<file path="src/rtl/light_bar_arbiter_if.sv">
// Pattern-source request/pattern bus and registered light-bar drive for light_bar_arbiter.
// Sources drive req/srcGreen/srcRed; the arbiter drives grant/lights/busy.
interface light_bar_arbiter_if;
    logic [3:0]  req;
    logic [31:0] srcGreen;
    logic [31:0] srcRed;
    logic [3:0]  grant;
    logic [0:7]  greenLight;
    logic [0:7]  redLight;
    logic        busy;

    modport master (
        output req,
        output srcGreen,
        output srcRed,
        input  grant,
        input  greenLight,
        input  redLight,
        input  busy
    );

    modport slave (
        input  req,
        input  srcGreen,
        input  srcRed,
        output grant,
        output greenLight,
        output redLight,
        output busy
    );
endinterface

</file>
<file path="src/rtl/light_bar_arbiter.sv">
// Round-robin owner arbiter for a 4-source red/green light bar with a minimum dwell; LIGHTBAR_BLANK_EN adds a blank gap between owners.
// Latency: grant one edge after the deciding cycle; lights follow the registered grant one edge later.
// Backpressure: none; an owner keeps the bar until it drops req or its dwell expires while others wait.
module light_bar_arbiter #(
    parameter int unsigned TICK_DIV    = 12500000,
    parameter int unsigned DWELL_TICKS = 4
) (
    input  logic               clock,
    input  logic               reset,
    light_bar_arbiter_if.slave bus
);

    localparam logic [30:0] PRESC_LAST = 31'(TICK_DIV - 1);
    localparam logic [7:0]  DWELL_MAX  = 8'(DWELL_TICKS);

`ifdef LIGHTBAR_BLANK_EN
    typedef enum logic [1:0] {
        ST_IDLE  = 2'd0,
        ST_OWN   = 2'd1,
        ST_BLANK = 2'd2
    } state_t;
`else
    typedef enum logic [1:0] {
        ST_IDLE = 2'd0,
        ST_OWN  = 2'd1
    } state_t;
`endif

    state_t      state_q, state_d;
    logic [30:0] presc_q, presc_d;
    logic [7:0]  dwell_q, dwell_d;
    logic [1:0]  last_q,  last_d;
    logic [3:0]  grant_q, grant_d;
    logic [7:0]  green_q, green_d;
    logic [7:0]  red_q,   red_d;
    logic        busy_q,  busy_d;

    logic        tick;
    logic [3:0]  pick_all;
    logic [3:0]  pick_other;
    logic        owner_holds;
    logic        dwell_full;

    // First set bit searching upward from last+1; the last owner itself has lowest priority.
    function automatic logic [3:0] rr_pick(input logic [3:0] r, input logic [1:0] last);
        logic [3:0] g;
        logic [1:0] idx;
        g = 4'b0000;
        for (int k = 4; k >= 1; k--) begin
            idx = last + 2'(k);
            if (r[idx]) begin
                g = 4'b0001 << idx;
            end
        end
        return g;
    endfunction

    function automatic logic [1:0] onehot_idx(input logic [3:0] g);
        logic [1:0] idx;
        idx = 2'd0;
        for (int k = 0; k < 4; k++) begin
            if (g[k]) begin
                idx = 2'(k);
            end
        end
        return idx;
    endfunction

    function automatic logic [7:0] slice_of(input logic [31:0] src, input logic [3:0] g);
        logic [7:0] s;
        case (g)
            4'b0001: s = src[7:0];
            4'b0010: s = src[15:8];
            4'b0100: s = src[23:16];
            4'b1000: s = src[31:24];
            default: s = 8'h00;
        endcase
        return s;
    endfunction

    assign tick        = (presc_q == PRESC_LAST);
    assign pick_all    = rr_pick(bus.req, last_q);
    assign pick_other  = rr_pick(bus.req & ~grant_q, last_q);
    assign owner_holds = |(bus.req & grant_q);
    assign dwell_full  = (dwell_q == DWELL_MAX);

    always_comb begin
        state_d = state_q;
        grant_d = grant_q;
        dwell_d = dwell_q;
        last_d  = last_q;
        presc_d = tick ? 31'd0 : presc_q + 31'd1;

        case (state_q)
            ST_IDLE: begin
                grant_d = 4'b0000;
                if (|bus.req) begin
                    state_d = ST_OWN;
                    grant_d = pick_all;
                    dwell_d = 8'd0;
                    last_d  = onehot_idx(pick_all);
                end
            end

            ST_OWN: begin
                if (!owner_holds && pick_other == 4'b0000) begin
                    state_d = ST_IDLE;
                    grant_d = 4'b0000;
                    dwell_d = 8'd0;
                end else if (!owner_holds || (dwell_full && pick_other != 4'b0000)) begin
                    // Handover beats a coincident tick: new owner's dwell starts from zero.
                    dwell_d = 8'd0;
`ifdef LIGHTBAR_BLANK_EN
                    state_d = ST_BLANK;
                    grant_d = 4'b0000;
`else
                    grant_d = pick_other;
                    last_d  = onehot_idx(pick_other);
`endif
                end else if (tick && !dwell_full) begin
                    dwell_d = dwell_q + 8'd1;
                end
            end

`ifdef LIGHTBAR_BLANK_EN
            ST_BLANK: begin
                grant_d = 4'b0000;
                if (tick) begin
                    if (|bus.req) begin
                        state_d = ST_OWN;
                        grant_d = pick_all;
                        dwell_d = 8'd0;
                        last_d  = onehot_idx(pick_all);
                    end else begin
                        state_d = ST_IDLE;
                    end
                end
            end
`endif

            default: begin
                state_d = ST_IDLE;
                grant_d = 4'b0000;
                dwell_d = 8'd0;
            end
        endcase

        // Lights come from the registered grant but blank together with it.
        if (grant_d == 4'b0000) begin
            green_d = 8'h00;
            red_d   = 8'h00;
        end else begin
            green_d = slice_of(bus.srcGreen, grant_q);
            red_d   = slice_of(bus.srcRed,   grant_q);
        end
        busy_d = |grant_d;
    end

    always_ff @(posedge clock) begin
        if (reset) begin
            state_q <= ST_IDLE;
            presc_q <= 31'd0;
            dwell_q <= 8'd0;
            last_q  <= 2'd3;
            grant_q <= 4'b0000;
            green_q <= 8'h00;
            red_q   <= 8'h00;
            busy_q  <= 1'b0;
        end else begin
            state_q <= state_d;
            presc_q <= presc_d;
            dwell_q <= dwell_d;
            last_q  <= last_d;
            grant_q <= grant_d;
            green_q <= green_d;
            red_q   <= red_d;
            busy_q  <= busy_d;
        end
    end

    assign bus.grant      = grant_q;
    assign bus.greenLight = green_q;
    assign bus.redLight   = red_q;
    assign bus.busy       = busy_q;

endmodule
</file>
<file path="src/flat_wrapper.sv">
// flat-port wrapper written by rule: the top's interface ports become plain ports
module light_bar_arbiter_flat 
#(
    parameter int unsigned TICK_DIV    = 12500000,
    parameter int unsigned DWELL_TICKS = 4
)
  (clock, reset, bus_req, bus_srcGreen, bus_srcRed, bus_grant, bus_greenLight, bus_redLight, bus_busy);
  light_bar_arbiter_if bus_i ();
  input  logic clock;
  input  logic reset;
  input wire logic [$bits(bus_i.req)-1:0] bus_req;
  input wire logic [$bits(bus_i.srcGreen)-1:0] bus_srcGreen;
  input wire logic [$bits(bus_i.srcRed)-1:0] bus_srcRed;
  output wire logic [$bits(bus_i.grant)-1:0] bus_grant;
  output wire logic [$bits(bus_i.greenLight)-1:0] bus_greenLight;
  output wire logic [$bits(bus_i.redLight)-1:0] bus_redLight;
  output wire logic [$bits(bus_i.busy)-1:0] bus_busy;
  assign bus_i.req = bus_req;
  assign bus_i.srcGreen = bus_srcGreen;
  assign bus_i.srcRed = bus_srcRed;
  assign bus_grant = bus_i.grant;
  assign bus_greenLight = bus_i.greenLight;
  assign bus_redLight = bus_i.redLight;
  assign bus_busy = bus_i.busy;
  light_bar_arbiter #(.TICK_DIV(TICK_DIV), .DWELL_TICKS(DWELL_TICKS)) u_core (.clock(clock), .reset(reset), .bus(bus_i));
endmodule
</file>
<file path="config.mk">
export PLATFORM = asap7
export DESIGN_NAME = light_bar_arbiter_flat
export DESIGN_NICKNAME = d
export VERILOG_FILES = /design/src/rtl/light_bar_arbiter_if.sv /design/src/rtl/light_bar_arbiter.sv /design/src/flat_wrapper.sv
export SDC_FILE = /design/constraint.sdc
export NUM_CORES = 1
export LEC_CHECK = 0
export BUFFER_PORTS_ARGS = -buffer_cell BUFx2_ASAP7_75t_R
export CAP_MARGIN = 20
export CORE_ASPECT_RATIO = 1.5
export CORE_MARGIN = 1.2
export CORE_UTILIZATION = 49
export CORNER = WC
export CTS_CLUSTER_DIAMETER = 30
export DETAILED_ROUTE_END_ITERATION = 10
export GPL_TIMING_DRIVEN = 1
export PLACE_DENSITY = 0.78
export REMOVE_ABC_BUFFERS = 1
export SETUP_SLACK_MARGIN = 10.0
export SYNTH_ARGS = -nofsm -noshare
export SYNTH_HDL_FRONTEND = slang
export SYNTH_SLANG_ARGS = --single-unit
</file>
<file path="constraint.sdc">
# times in ps, capacitances in fF
create_clock -name clock -period 645 [get_ports clock]
set_input_delay 32.25 -clock clock [delete_from_list [all_inputs] [get_ports clock]]
set_output_delay 32.25 -clock clock [all_outputs]
set_load 1 [all_outputs]
</file>
==> results of run 1 <==
[cells in the mapped netlist, drive strengths merged, types with 2 or more instances]
cell | count | area, um2
DFFHQN | 63 | 18.4
INV | 38 | 1.66
AO22 | 37 | 4.86
BUF | 32 | 2.33
NAND2 | 30 | 2.62
AND3 | 28 | 2.45
AO21 | 17 | 1.49
OA21 | 17 | 1.74
OR3 | 16 | 1.40
NOR2 | 14 | 1.22
OAI21 | 13 | 1.52
OR2 | 13 | 1.31
OR4 | 10 | 1.05
AND2 | 9 | 0.846
AND4 | 9 | 0.919
AO32 | 8 | 0.933
OR5 | 7 | 0.860
OA211 | 6 | 0.700
AOI21 | 5 | 0.583
XOR2 | 5 | 0.802
XNOR2 | 3 | 0.496
AO221 | 2 | 0.292
AOI22 | 2 | 0.292
[final cells by class]
| cell class | count | share of cell area |
|---|---|---|
| inverter | 38 | 0.0284 |
| clock buffer | 14 | 0.0301 |
| timing repair buffer | 100 | 0.125 |
| tap | 88 | 0.0438 |
| multi-input combinational | 254 | 0.458 |
| clock inverter | 1 | 0.00125 |
| sequential | 63 | 0.314 |
[metrics by stage]
step | total power (uW) | utilization | hold WS, ps
3_3_place_gp | 170 | 0.585 | 95.6
5_1_grt | 245 | 0.608 | 0.263
3_5_place_dp | 170 | 0.585 | 96.7
2_1_floorplan | 153 | - | 23.6
6_report | 238 | 0.608 | 5.00
4_1_cts | 238 | 0.605 | 2.40
[registers in the layout (all words and copies together), names as in the netlist]
name	flops
u_core.state_q	1
u_core.bus.grant	4
u_core.bus.greenLight	8
u_core.last_q	2
u_core.presc_q	31
u_core.bus.redLight	8
u_core.dwell_q	8
u_core.bus.busy	1
[path summary, 6_finish.rpt]
path / to / slack [ps] / cells past startpoint
setup / recovery: u_core.presc_q[30] / 42 / 7
hold / removal: u_core.bus.redLight[5] / 5 / 3
setup reg to reg: u_core.presc_q[30] / 42 / 7
hold reg to reg: u_core.presc_q[21] / 99 / 2
[per-layer routing]
layer  GRT usage  routed length (um)
M2         0.145                 325
M3         0.168                 514
M4        0.0225                  60
M5        0.0540                 123
M6             0                   0
M7             0                   0
[timing repair]
action                                 4_1_cts  5_1_grt
hold buffers                                 1        5
endpoints found under the hold margin        2        4
setup endpoints to repair                    0        0
[cell families after synthesis]
logic type,count (synthesis)
flops,63
xor+xnor,8
buf+inv,70
compound gates,108
simple gates,138
[power groups by stage]
stage	sequential (uW)	combinational, uW	clock, uW
5_1_grt	107	64.1	74.0
3_3_place_gp	110	59.7	0
6_report	107	61.0	70.6
3_5_place_dp	110	60.3	0
2_1_floorplan	109	43.6	0
4_1_cts	107	60.4	71.0
[critical path, stage by stage (launching register included)]
cell	delay, ps
DFFHQNx1_ASAP7_75t_R	100
OR5x2_ASAP7_75t_R	90
OR5x2_ASAP7_75t_R	90
OR5x2_ASAP7_75t_R	107
OR2x6_ASAP7_75t_R	54
OR5x1_ASAP7_75t_R	87
XNOR2x1_ASAP7_75t_R	25
AND2x4_ASAP7_75t_R	31
==> impl_metrics.env, run 1 <==
export IMPL_timing_rr_start="u_core.presc_q[2]"
export IMPL_root_buffer="BUFx4_ASAP7_75t_R"
export IMPL_dpl_worst_slack_ps=45.5
export IMPL_synth_simple_gate_area_share=0.263
export IMPL_synth_flop_cell="DFFHQNx1_ASAP7_75t_R"
export IMPL_ant_nets=0
export IMPL_number_of_maximum_capacitance_constraint_violations=0
export IMPL_vias_per_cell=6.70
export IMPL_post_dp_cell_area_um2=56.3
export IMPL_switching_share=0.280
export IMPL_crit_fanout=6
export IMPL_final_count_of_negative_setup_slack_endpoints=0
export IMPL_tritoncts="done"
export IMPL_timing_worst_setup_path_type="flop to flop"
export IMPL_layout_area_overhead_vs_synth_pct=19.0
export IMPL_synth_adder_area_share=0
export IMPL_worstSetupStartpoint="u_core.presc_q[2]"
export IMPL_power_density_nw_per_um2=4070
export IMPL_mostFrequentLayoutCell="BUFx2_ASAP7_75t_R"
export IMPL_tightest_slew_ps=196
export IMPL_antenna_cells=0
export IMPL_worst_slew_margin_rel=0.389
export IMPL_grt_first_pass_wirelength_um=1600
export IMPL_synth_xor_xnor_area_share=0.0264
export IMPL_grt_ovfl_total=0
export IMPL_drt_pre_antenna_iters=3
export IMPL_worstSkewPairLatency_ps=89
export IMPL_layout_cell_area_non_filler_um2=58.6
export IMPL_min_delay_start="bus_srcRed[18]"
export IMPL_detailroute_via_count=3739
export IMPL_timing_critical_path_to_type="flop"
export IMPL_totalNegativeSetupSlack_ps=0
export IMPL_rows=44
export IMPL_cts_post_setup_buffers_inserted=0
export IMPL_start_util=0.511
export IMPL_switching_power_uw=66.8
export IMPL_synth_sequential_area_ratio=0.373
export IMPL_final_routed_drc_violation_total=0
export IMPL_detail_route_wirelength_um=1020
export IMPL_sequential_share_of_power=0.448
export IMPL_post_dp_hpwl_um=799
export IMPL_fraction_of_layout_instances_using_a_drive_strength_above_1=0.366
export IMPL_final_period_utilization=0.935
export IMPL_detail_route_wl_per_cell_um=1.84
export IMPL_register_area_um2=18.4
export IMPL_finish_net_count=536
export IMPL_finalCriticalPeriod_ps=603
export IMPL_cts_buffer_depth=2
export IMPL_vdd_ir_drop_worst_v=0.00116
export IMPL_fmaxAchievable_mhz=1660
export IMPL_synth_compound_area_frac=0.255
export IMPL_timing_critical_path_from_type="flop"
export IMPL_io_pins=91
export IMPL_cts_sinks=63
export IMPL_status="finished clean"
export IMPL_unrepaired_setup_endpoints_after_global_routing="false"
export IMPL_design_die_area_um2=155
export IMPL_synth_cell_types=32
export IMPL_clock_skew_ps=6.69
export IMPL_synth_comb_area_leader="simple AND/OR/NAND/NOR gates"
export IMPL_post_synth_instance_area_um2=49.2
export IMPL_post_route_worst_setup_slack_ps=42.0
export IMPL_design_core_area_um2=96.2
export IMPL_reg_clk_slew_reported_paths_ps=33
export IMPL_port_buffers=90
export IMPL_combPwrFrac=0.256
export IMPL_largest_net_degree_at_the_start_of_global_routing=27
export IMPL_final_hold_violation_count=0
export IMPL_cts_buffers_inserted=9
export IMPL_drt_iter0_drc=67
export IMPL_fin_cells=558
export IMPL_syn_area_per_cell_um2=0.127
export IMPL_place_inst=537
export IMPL_grt_use_total=0.0800
export IMPL_timing_max_transition_violations_final=0
export IMPL_cts_resized=0
export IMPL_ys_warn_count=1
export IMPL_worst_endpoint_arrival_ps=672
export IMPL_static_leakage_power_uw=0.707
export IMPL_leading_cell_types_in_the_layout_fill_and_taps_excluded="BUFx2_ASAP7_75t_R (100), DFFHQNx1_ASAP7_75t_R (63), INVx1_ASAP7_75t_R (38), AO22x1_ASAP7_75t_R (37), NAND2x1_ASAP7_75t_R (30)"
export IMPL_power_frac_clock=0.296
export IMPL_ys_async_sr_fraction=0
export IMPL_die_width_um=10.6
export IMPL_multiInputGateArea_um2=26.8
export IMPL_first_global_vias=3673
export IMPL_die_height_um=14.7
export IMPL_min_delay_path_class="primary input to flop"
export IMPL_cp_data_required_time_ps=714
export IMPL_postSynthRegisterBits=63
export IMPL_p_int_uw=171
export IMPL_place_congestion=0.580
export IMPL_htree_num_levels=3
export IMPL_netlist_instances=387
export IMPL_fillers=501
(Power assumes the default switching activity.)
==> inputs of run 2 (changes only) <==
--- a/config.mk
+++ b/config.mk
@@ -5,14 +5,15 @@
 export SDC_FILE = /design/constraint.sdc
 export NUM_CORES = 1
 export LEC_CHECK = 0
-export BUFFER_PORTS_ARGS = -buffer_cell BUFx2_ASAP7_75t_R
-export CAP_MARGIN = 20
+export ABC_CLOCK_PERIOD_IN_PS = 645
+export CAP_MARGIN = 5
 export CORE_ASPECT_RATIO = 1.5
 export CORE_MARGIN = 1.2
-export CORE_UTILIZATION = 49
+export CORE_UTILIZATION = 57
 export CORNER = WC
 export CTS_CLUSTER_DIAMETER = 30
 export DETAILED_ROUTE_END_ITERATION = 10
+export DONT_BUFFER_PORTS = 1
 export GPL_TIMING_DRIVEN = 1
 export PLACE_DENSITY = 0.78
 export REMOVE_ABC_BUFFERS = 1
==> impl_metrics.env, run 2 (synthesis results as in run 1) <==
export IMPL_status="finished clean"
export IMPL_die_width_um=9.99
export IMPL_htree_num_levels=3
export IMPL_critical_path_slowest_cell="OR5x2_ASAP7_75t_R"
export IMPL_totalNegativeSetupSlack_ps=0
export IMPL_max_reg_flops=31
export IMPL_top_register="u_core.presc_q"
export IMPL_fmaxAchievable_mhz=1640
export IMPL_cts_sinks=63
export IMPL_cts_buffer_depth=2
export IMPL_grt_use_total=0.0865
export IMPL_timing_critical_path_from_type="flop"
export IMPL_timing_critical_path_to_type="flop"
export IMPL_sequential_share_of_power=0.442
export IMPL_power_density_nw_per_um2=4320
export IMPL_vdd_ir_drop_worst_v=0.00141
export IMPL_timing_worst_setup_path_type="flop to flop"
export IMPL_mostFrequentLayoutCell="BUFx2_ASAP7_75t_R"
export IMPL_worst_endpoint_arrival_ps=679
export IMPL_detail_route_wirelength_um=993
export IMPL_cp_data_required_time_ps=715
export IMPL_combPwrFrac=0.247
export IMPL_unrepaired_setup_endpoints_after_global_routing="false"
export IMPL_timing_max_transition_violations_final=0
export IMPL_first_global_vias=3560
export IMPL_switching_share=0.282
export IMPL_fraction_of_layout_instances_using_a_drive_strength_above_1=0.313
export IMPL_worstSkewPairLatency_ps=91
export IMPL_layout_area_overhead_vs_synth_pct=13.5
export IMPL_min_delay_path_class="primary input to flop"
export IMPL_drt_iter0_drc=48
export IMPL_antenna_cells=0
export IMPL_switching_power_uw=68.2
export IMPL_cts_post_setup_buffers_inserted=0
export IMPL_vias_per_cell=7.11
export IMPL_finalPower_uw=241
export IMPL_design_die_area_um2=138
export IMPL_crit_fanout=6
export IMPL_final_hold_violation_count=0
export IMPL_rows=41
export IMPL_detail_route_wl_per_cell_um=1.92
export IMPL_clock_skew_ps=6.98
export IMPL_finalCriticalPeriod_ps=609
export IMPL_finish_net_count=499
export IMPL_crit_path_cell_trace="OR5x2 -> OR5x2 -> OR5x2 -> OR2x6 -> OR5x1 -> XNOR2x1 -> AND2x4"
export IMPL_critical_path_most_common_cell="OR5x2_ASAP7_75t_R"
export IMPL_tritoncts="done"
export IMPL_grt_first_pass_wirelength_um=1550
export IMPL_worst_slew_margin_rel=0.404
export IMPL_leading_cell_types_in_the_layout_fill_and_taps_excluded="BUFx2_ASAP7_75t_R (64), DFFHQNx1_ASAP7_75t_R (63), INVx1_ASAP7_75t_R (38), AO22x1_ASAP7_75t_R (37), NAND2x1_ASAP7_75t_R (30)"
export IMPL_die_height_um=13.8
export IMPL_design_core_area_um2=83.1
export IMPL_m2_length_um=314
export IMPL_io_pins=91
export IMPL_detailroute_via_count=3671
export IMPL_static_leakage_power_uw=0.689
export IMPL_post_route_worst_setup_slack_ps=36.3
export IMPL_final_routed_drc_violation_total=0
export IMPL_grt_ovfl_total=0
export IMPL_reg_clk_slew_reported_paths_ps=34
export IMPL_cts_buffers_inserted=9
export IMPL_post_dp_hpwl_um=699
export IMPL_root_buffer="BUFx4_ASAP7_75t_R"
export IMPL_port_buffers=0
export IMPL_fin_cells=516
export IMPL_final_period_utilization=0.944
export IMPL_m4RoutedLength_um=106
export IMPL_dpl_worst_slack_ps=43.0
export IMPL_critPathMaxStageDelay_ps=107
export IMPL_final_count_of_negative_setup_slack_endpoints=0
export IMPL_p_int_uw=172
export IMPL_drt_pre_antenna_iters=4
export IMPL_start_util=0.592
export IMPL_power_frac_clock=0.312
export IMPL_final_core_utilization=0.672
export IMPL_ant_nets=0
export IMPL_place_inst=443
export IMPL_detailroute_wirelength_m3_um=510
export IMPL_place_congestion=0.544
export IMPL_number_of_maximum_capacitance_constraint_violations=0
export IMPL_tightest_slew_ps=191
export IMPL_largest_net_degree_at_the_start_of_global_routing=27
run 2: worst max-delay path, delay by kind of cell (launching register included):
kind / cells / cell delay, ps
flops: 1 / 102
xor+xnor: 1 / 25
simple gates: 6 / 459
run 2: what timing repair did:
action                                 4_1_cts  5_1_grt
hold buffers                                51        6
endpoints found under the hold margin       34        6
gates resized for setup                      0        0
run 2: layer usage:
layer  global-route usage  part of all wire  vias to the layer above
M1                      -                 -                     1458
M2                  0.153              0.32                     1898
M3                  0.182              0.51                      250
M4                 0.0456              0.11                       65
M5                 0.0422             0.061                        0
M6                      0                 0                        0
M7                      0                 0                        -
run 2: layout make-up:
cell class / instances / area, um2
fillers: 399 / 27.3
multi-input cells: 254 / 26.8
flip-flops and latches: 63 / 18.4
repair buffers: 63 / 4.59
well taps: 82 / 2.39
clock buffers: 13 / 1.75
inverters: 38 / 1.66
clock inverters: 3 / 0.248
run 2: final timing paths:
check | slack (ps) | to | cells after the start | from
min | 6 | u_core.bus.greenLight[1] | 3 | bus_srcGreen[22]
min reg2reg | 99 | u_core.presc_q[13] | 2 | u_core.presc_q[13]
max reg2reg | 36 | u_core.presc_q[30] | 7 | u_core.presc_q[2]
max | 36 | u_core.presc_q[30] | 7 | u_core.presc_q[2]
run 2: power groups by stage:
| stage | sequential [uW] | clock (uW) | combinational [uW] |
|---|---|---|---|
| floorplan | 109 | 0 | 43.6 |
| global placement | 110 | 0 | 49.3 |
| detailed placement | 110 | 0 | 49.7 |
| CTS | 107 | 75.9 | 58.2 |
| global route | 107 | 78.8 | 62.3 |
| finish | 107 | 75.2 | 59.5 |
run 2: stage by stage:
step | instance area [um2] | hold WS [ps]
after floorplan | 46.9 | 23.6
after global placement | 49.7 | 25.3
after detailed placement | 49.7 | 26.1
after CTS | 55.4 | 1.52
after global routing | 55.8 | 0.234
final | 55.8 | 5.72
==> inputs of run 3 (changes only) <==
--- a/config.mk
+++ b/config.mk
@@ -5,17 +5,17 @@
 export SDC_FILE = /design/constraint.sdc
 export NUM_CORES = 1
 export LEC_CHECK = 0
-export ABC_CLOCK_PERIOD_IN_PS = 645
+export ABC_CLOCK_PERIOD_IN_PS = 590
 export CAP_MARGIN = 5
 export CORE_ASPECT_RATIO = 1.5
 export CORE_MARGIN = 1.2
-export CORE_UTILIZATION = 57
+export CORE_UTILIZATION = 63
 export CORNER = WC
 export CTS_CLUSTER_DIAMETER = 30
 export DETAILED_ROUTE_END_ITERATION = 10
 export DONT_BUFFER_PORTS = 1
 export GPL_TIMING_DRIVEN = 1
-export PLACE_DENSITY = 0.78
+export PLACE_DENSITY = 0.81
 export REMOVE_ABC_BUFFERS = 1
 export SETUP_SLACK_MARGIN = 10.0
 export SYNTH_ARGS = -nofsm -noshare
==> constraint.sdc (replaced) <==
# times in ps, capacitances in fF
create_clock -name clock -period 590 [get_ports clock]
set_input_delay 29.5 -clock clock [delete_from_list [all_inputs] [get_ports clock]]
set_output_delay 29.5 -clock clock [all_outputs]
set_load 1 [all_outputs]
==> impl_metrics.env, run 3 (synthesis results as in run 1) <==
export IMPL_max_reg_flops=31
export IMPL_mostFrequentLayoutCell="BUFx2_ASAP7_75t_R"
export IMPL_number_of_maximum_capacitance_constraint_violations=0
export IMPL_worst_slew_margin_rel=0.399
export IMPL_final_period_utilization=0.992
export IMPL_die_height_um=13.2
export IMPL_worstRegToRegCells=7
export IMPL_first_global_vias=3802
export IMPL_die_width_um=9.61
export IMPL_clock_skew_ps=9.99
export IMPL_design_core_area_um2=75.1
export IMPL_worstSetupStartpoint="u_core.presc_q[4]"
export IMPL_timing_critical_path_from_type="flop"
export IMPL_cts_buffer_depth=2
export IMPL_drt_iter0_drc=99
export IMPL_rows=39
export IMPL_cp_data_required_time_ps=664
export IMPL_detail_route_wl_per_cell_um=2.15
export IMPL_start_util=0.655
export IMPL_largest_net_degree_at_the_start_of_global_routing=27
export IMPL_m4RoutedLength_um=161
export IMPL_critPathMaxStageDelay_ps=101
export IMPL_final_routed_drc_violation_total=0
export IMPL_final_hold_violation_count=0
export IMPL_finalCriticalPeriod_ps=586
export IMPL_layout_area_overhead_vs_synth_pct=18.4
export IMPL_cts_sinks=63
export IMPL_port_buffers=0
export IMPL_worst_endpoint_arrival_ps=660
export IMPL_ant_nets=0
export IMPL_antenna_cells=0
export IMPL_hold_depth=3
export IMPL_crit_path_cell_trace="OR5x2 -> OR5x2 -> OR5x2 -> OR2x6 -> OR5x1 -> XNOR2x1 -> AND2x4"
export IMPL_detail_route_wirelength_um=1170
export IMPL_worstSkewPairLatency_ps=97
export IMPL_grt_use_total=0.116
export IMPL_unrepaired_setup_endpoints_after_global_routing="true"
export IMPL_grt_ovfl_total=0
export IMPL_tritoncts="done"
export IMPL_post_dp_hpwl_um=687
export IMPL_m2_length_um=340
export IMPL_power_density_nw_per_um2=4670
export IMPL_timing_critical_path_to_type="flop"
export IMPL_detailroute_wirelength_m3_um=586
export IMPL_cp_num_buf_inv=0
export IMPL_fmaxAchievable_mhz=1710
export IMPL_timing_max_transition_violations_final=0
export IMPL_min_delay_path_class="primary input to flop"
export IMPL_critical_path_slowest_cell="OR5x2_ASAP7_75t_R"
export IMPL_crit_cells=7
export IMPL_detailroute_via_count=4041
export IMPL_place_congestion=0.528
export IMPL_crit_fanout=6
export IMPL_grt_first_pass_wirelength_um=1840
export IMPL_vdd_ir_drop_worst_v=0.00133
export IMPL_finish_net_count=534
export IMPL_cts_buffers_inserted=9
export IMPL_io_pins=91
export IMPL_reg_clk_slew_reported_paths_ps=51
export IMPL_vias_per_cell=7.40
export IMPL_place_inst=443
export IMPL_drt_pre_antenna_iters=4
export IMPL_critical_path_most_common_cell="OR5x2_ASAP7_75t_R"
export IMPL_fraction_of_layout_instances_using_a_drive_strength_above_1=0.365
export IMPL_top_register="u_core.presc_q"
export IMPL_design_die_area_um2=127
export IMPL_fin_cells=546
export IMPL_final_core_utilization=0.776
export IMPL_timing_worst_setup_path_type="flop to flop"
export IMPL_min_delay_start="reset"
export IMPL_tightest_slew_ps=192
export IMPL_leading_cell_types_in_the_layout_fill_and_taps_excluded="BUFx2_ASAP7_75t_R (107), DFFHQNx1_ASAP7_75t_R (63), INVx1_ASAP7_75t_R (38), AO22x1_ASAP7_75t_R (37), NAND2x1_ASAP7_75t_R (30)"
export IMPL_static_leakage_power_uw=0.743
export IMPL_root_buffer="BUFx2_ASAP7_75t_R"
export IMPL_status="finished clean"
export IMPL_critical_path_top_delay_family="simple AND/OR/NAND/NOR gates"
export IMPL_htree_num_levels=3
export IMPL_timing_rr_start="u_core.presc_q[4]"
export IMPL_final_count_of_negative_setup_slack_endpoints=0
-- run 3: cell types whose count changed in the layout (fill, tap and decap cells not counted), moves of 2 or more --
cell,delta
BUFx2_ASAP7_75t_R,+43
BUFx4_ASAP7_75t_R,-9
BUFx10_ASAP7_75t_R,+2
INVx3_ASAP7_75t_R,-2
-- run 3: cell type report --
class | instances | area [um2]
multi-input cells | 254 | 26.8
fillers | 339 | 16.8
clock buffers | 15 | 1.90
flip-flops and latches | 63 | 18.4
inverters | 38 | 1.66
well taps | 78 | 2.27
repair buffers | 98 | 7.22
-- run 3: worst min-delay path, stage by stage --
cell and delay, ps:
BUFx2_ASAP7_75t_R 19, BUFx2_ASAP7_75t_R 56, AOI21x1_ASAP7_75t_R 23
-- run 3: layer usage --
layer  global-route usage  up-vias  part of all wire
M6                      0        0                 0
M1                      -     1527                 -
M7                      0        -                 0
M2                  0.207     2090              0.29
M3                  0.232      348              0.50
M5                 0.0647        0             0.073
M4                 0.0664       76              0.14
-- run 3: path summary, 6_finish.rpt --
kind / slack, ps / end
worst min-delay path: 5 / u_core.dwell_q[2]
worst max register to register: 4 / u_core.presc_q[30]
worst min register to register: 98 / u_core.presc_q[21]
worst max-delay path: 4 / u_core.presc_q[30]
-- run 3: what timing repair did --
| item | 4_1_cts | 5_1_grt |
|---|---|---|
| setup buffers | 1 | 3 |
| endpoints found under the hold margin | 37 | 1 |
| endpoints found under the setup margin | 2 | 4 |
| pin swaps | 2 | 4 |
| hold buffers | 83 | 1 |
| resized for setup | 0 | 1 |
-- run 3: metrics by stage --
stage	instance area [um2]	worst slack [ps]	power [uW]	setup TNS, ps	hold slack, ps
3_3_place_gp	49.9	12.6	175	0	22.8
2_1_floorplan	46.9	-32.2	167	-95.3	20.8
6_report	58.3	4.45	272	0	4.52
3_5_place_dp	49.9	9.03	175	0	23.3
4_1_cts	57.9	10.3	266	0	0.369
5_1_grt	58.3	-3.30	279	-3.30	0.111
-- run 3: where the power goes --
part	leakage, uW	internal, uW	switching (uW)	total (uW)
clock	0.0339	45.5	34.7	80.2
sequential	0.163	108	7.04	115
combinational	0.546	40.3	35.5	76.4
total	0.743	194	77.3	272
